==> src/rtl/frog_collision.sv <==
// frog_collision: per-frame frog/car overlap check against a lane memory row.
// Each accepted frame_tick fetches the car row at the frog's row, tests the
// frog's column, and filters overlaps over consecutive frames before raising hit.
// Optional macro HIT_LATCH_EN: when defined, hit is sticky until reset;
// otherwise hit is a one-cycle pulse and the streak restarts after each hit.
module frog_collision #(
  parameter int unsigned ROW_W         = 16,
  parameter int unsigned READ_LAT      = 1,
  parameter int unsigned HIT_FRAMES    = 1,
  parameter logic [15:0] SAFE_ROW_MASK = 16'h8001
) (
  input  logic             clk,
  input  logic             reset,
  input  logic             frame_tick_i,
  input  logic [3:0]       frog_row_i,
  input  logic [3:0]       frog_col_i,
  output logic [3:0]       car_row_addr_o,
  input  logic [ROW_W-1:0] car_pixels_i,
  output logic             busy_o,
  output logic             hit_o,
  output logic             overrun_o
);

  localparam int unsigned CNT_W      = 2;
  localparam int unsigned STREAK_W   = 4;
  localparam int unsigned STREAK_MAX = 15;

  typedef enum logic [1:0] {
    IDLE,
    FETCH,
    COMPARE
  } state_t;

  state_t              state_q, state_d;
  logic [CNT_W-1:0]    cnt_q, cnt_d;
  logic [3:0]          addr_q, addr_d;
  logic [3:0]          col_q, col_d;
  logic [STREAK_W-1:0] streak_q, streak_d;
  logic [STREAK_W-1:0] streak_inc;
  logic                busy_q, busy_d;
  logic                hit_q, hit_d;
  logic                overrun_q, overrun_d;
  logic                overlap;

  // State and output registers; reset aborts any check in flight.
  always_ff @(posedge clk) begin
    if (reset) begin
      state_q   <= IDLE;
      cnt_q     <= '0;
      addr_q    <= '0;
      col_q     <= '0;
      streak_q  <= '0;
      busy_q    <= 1'b0;
      hit_q     <= 1'b0;
      overrun_q <= 1'b0;
    end else begin
      state_q   <= state_d;
      cnt_q     <= cnt_d;
      addr_q    <= addr_d;
      col_q     <= col_d;
      streak_q  <= streak_d;
      busy_q    <= busy_d;
      hit_q     <= hit_d;
      overrun_q <= overrun_d;
    end
  end

  // Saturating streak increment.
  always_comb begin
    streak_inc = streak_q;
    if (streak_q != STREAK_W'(STREAK_MAX)) begin
      streak_inc = streak_q + STREAK_W'(1);
    end
  end

  // Next-state and output logic; the address register doubles as the latched row.
  always_comb begin
    state_d   = state_q;
    cnt_d     = cnt_q;
    addr_d    = addr_q;
    col_d     = col_q;
    streak_d  = streak_q;
`ifdef HIT_LATCH_EN
    hit_d     = hit_q;
`else
    hit_d     = 1'b0;
`endif
    overrun_d = frame_tick_i && (state_q != IDLE);
    overlap   = 1'b0;

    case (state_q)
      IDLE: begin
        if (frame_tick_i) begin
          addr_d  = frog_row_i;
          col_d   = frog_col_i;
          cnt_d   = '0;
          state_d = FETCH;
        end
      end
      FETCH: begin
        if (cnt_q == CNT_W'(READ_LAT - 1)) begin
          state_d = COMPARE;
        end else begin
          cnt_d = cnt_q + CNT_W'(1);
        end
      end
      COMPARE: begin
        overlap = car_pixels_i[col_q] & ~SAFE_ROW_MASK[addr_q];
        if (overlap) begin
          streak_d = streak_inc;
          if (streak_inc == STREAK_W'(HIT_FRAMES)) begin
            hit_d = 1'b1;
`ifndef HIT_LATCH_EN
            streak_d = '0;
`endif
          end
        end else begin
          streak_d = '0;
        end
        state_d = IDLE;
      end
      default: begin
        state_d = IDLE;
      end
    endcase

    busy_d = (state_d != IDLE);
  end

  assign car_row_addr_o = addr_q;
  assign busy_o         = busy_q;
  assign hit_o          = hit_q;
  assign overrun_o      = overrun_q;

endmodule
==> config.mk <==
export PLATFORM = asap7
export DESIGN_NAME = frog_collision
export DESIGN_NICKNAME = d
export VERILOG_FILES = /design/src/rtl/frog_collision.sv
export SDC_FILE = /design/constraint.sdc
export NUM_CORES = 1
export LEC_CHECK = 0
export ABC_CLOCK_PERIOD_IN_PS = 600
export BUFFER_PORTS_ARGS = -buffer_cell BUFx2_ASAP7_75t_R
export CAP_MARGIN = 20
export CORE_ASPECT_RATIO = 1.75
export CORE_UTILIZATION = 45
export CORNER = TC
export DETAILED_ROUTE_END_ITERATION = 12
export GPL_TIMING_DRIVEN = 0
export HOLD_SLACK_MARGIN = 10.0
export PLACE_DENSITY = 0.67
export SYNTH_ARGS = -nofsm -noshare
export SYNTH_HDL_FRONTEND = slang
export SYNTH_SLANG_ARGS = --single-unit
==> constraint.sdc <==
# times in ps, capacitances in fF
create_clock -name clk -period 600 [get_ports clk]
set_clock_uncertainty 15 [all_clocks]
set_input_delay 0 -clock clk [delete_from_list [all_inputs] [get_ports clk]]
set_output_delay 0 -clock clk [all_outputs]
set_load 5 [all_outputs]
==> impl_metrics.ini <==
[clock_network]
cts.clk_slew.worst_paths_ps = 33
cts-htree-levels = 1
cts_tree = done
cts.sinks = 20
numCtsBuffers = 3
ctsResizeCount = 0
post-cts-setup-buffer-count = 0
root_buffer = BUFx2
worstSkewPairLatency_ps = 47
cts_buffer_depth = 2

[global_route]
grt_util_all_layers_pct = 6.77
gr-total-overflow = 0
grt_first_pass_wirelength_um = 572
grt_max_degree = 12
grt_pass1_vias = 1431

[timing]
finalSetupViolCount = 0
tns_ps = 0
fmax_mhz = 3630
rsz0062_at_grt = false
hold_viol_final = 0
fin_ws_ps = 324
drv_slew = 0
period_needed_ps = 276
post-route-period-util_pct = 46.0
whs_ps = 11.0
worstMarginPinSlew_ps = 66.2
relSlewSlack_pct = 79.3

[placement]
post-place-ws_ps = 357
finalWeightedCongestion = 0.529
place_inst = 222
io_buffers = 33
placed_area_um2 = 20.0
place_hpwl_um = 254

[power_and_ir_drop]
pwr_density_cell_nw_per_um2 = 4070
p_leak_nw = 19.3
switching_share_pct = 28.7
power_switching_mw = 0.0263
vdd_drop_max_mv = 1.24
p_seq_share_pct = 48.5
clkPwrFrac_pct = 22.2
combPwrFrac_pct = 29.4
p_int_mw = 0.0651
power_mw = 0.0914

[synth]
synthTopCellsByArea = DFFHQNx1 (36%), OA211x2 (11%), OR2x2 (6.6%), INVx1 (6.3%), AO21x1 (4.4%)
yosysWarnings = 1
syn_area_per_cell_um2 = 0.120
synth.most_common_cell = INVx1
yosysTopAreaCell = DFFHQNx1
syn_inst = 133
netlist-cell-type-count = 23
synth_seq_cells = 20
async_reset_ff_share_pct = 0
synth_top_area_share_pct = 36.5
ys.flop_type = DFFHQNx1
syn-num-nets = 160
seq_area_frac_synth_pct = 36.5
syn-cell-area_um2 = 16.0
synth_common_cells = INVx1 (23), DFFHQNx1 (20), OA211x2 (15)

[floorplanning]
dieHeight_um = 9.89
ios = 34
die_area_um2 = 64.3
coreArea_um2 = 33.5
start_util_pct = 47.8
rows = 28
die_w_um = 6.51

[detailed_routing]
vias = 1405
drt_iter0_drc = 24
wl_um = 333
drc = 0
viasPerCell = 5.51
routedWlPerCell_um = 1.31
first_pass_iters = 4
final_antenna_net_count = 0

[setup_path]
crit_fanout = 5
crit_type = flop to flop
start_kind = flop
end_kind = flop
crit_required_ps = 620
crit_arrival_ps = 296

[layout]
nets = 227
final_cell_count_no_fill = 255
stdcell_area_um2 = 22.5
num_antenna_cells = 0
drive_gt1_share_pct = 53.8
finalCoreUtilization_pct = 67.2
syn_to_final_growth_pct = 40.6

[worst_hold_path]
min_path_type = input pin to flop

[run]
maxCapViolations = 0

[status]
outcome = complete, no violations
[path summary, 6_finish.rpt]
kind / startpoint / to / slack (ps) / cells past startpoint
min: frog_row_i[2] / car_row_addr_o[2] / 11 / 4
min reg2reg: cnt_q[1] / state_q[1] / 54 / 1
max: col_q[2] / hit_o / 324 / 7
max reg2reg: col_q[2] / hit_o / 324 / 7
[cell type report]
type / instances / area [um2]
Buffer: 5 / 0.437
Inverter: 24 / 1.08
Clock buffer: 4 / 0.335
Fill cell: 201 / 11.0
Multi-Input combinational cell: 84 / 8.65
Tap cell: 56 / 1.63
Sequential cell: 20 / 5.83
Timing Repair Buffer: 62 / 4.52
[sequential cells by signal, indices dropped and copies added, names as in the netlist, named ones only]
| name | count |
|---|---|
| car_row_addr_o | 4 |
| col_q | 4 |
| streak_q | 4 |
| cnt_q | 2 |
| state_q | 2 |
| busy_o | 1 |
| hit_o | 1 |
| overrun_o | 1 |
[critical path: stages (launching register included)]
cell	delay, ps
DFFHQNx1	73
AND2x2	31
OA211x2	35
AOI221x1	14
BUFx2	21
AO22x2	24
BUFx2	22
AND4x1	29
[layer usage]
| metal | share of wire (%) | GRT usage (%) | wire length, um |
|---|---|---|---|
| M5 | 4.8 | 3.02 | 16 |
| M7 | 0 | 0 | 0 |
| M6 | 0 | 0 | 0 |
| M2 | 33 | 12.7 | 109 |
| M4 | 7.2 | 1.71 | 24 |
| M3 | 55 | 15.1 | 182 |
[cell usage in the layout, fill, tap and decap left out, types with 4 or more instances in the layout]
| cell type | instances |
|---|---|
| AND2x2 | 5 |
| INVx1 | 23 |
| OA211x2 | 15 |
| AO21x1 | 8 |
| BUFx2 | 69 |
| OR4x1 | 6 |
| NAND2x1 | 7 |
| OAI21x1 | 6 |
| AND4x1 | 4 |
| DFFHQNx1 | 20 |
| OR2x2 | 12 |
| OR3x1 | 5 |
[logic make-up after synthesis]
kind of cell    after synthesis  share of synthesized area, %
simple gates                 46                          26.6
compound gates               38                          27.4
buf+inv                      29                          9.48
flops                        20                          36.5
[what timing repair did]
item / in CTS / in global routing
setup endpoints to repair: 0 / 0
hold buffers: 29 / 0
hold endpoints to repair: 19 / 0
[power by group through the flow]
stage               sequential (mW)  combinational (mW)  clock, mW
finish                       0.0443              0.0268     0.0203
detailed placement           0.0460              0.0233          0
global route                 0.0444              0.0281     0.0213
floorplan                    0.0458              0.0172          0
CTS                          0.0443              0.0269     0.0204
global placement             0.0460              0.0230          0
Power figures use the tool's default switching activity.
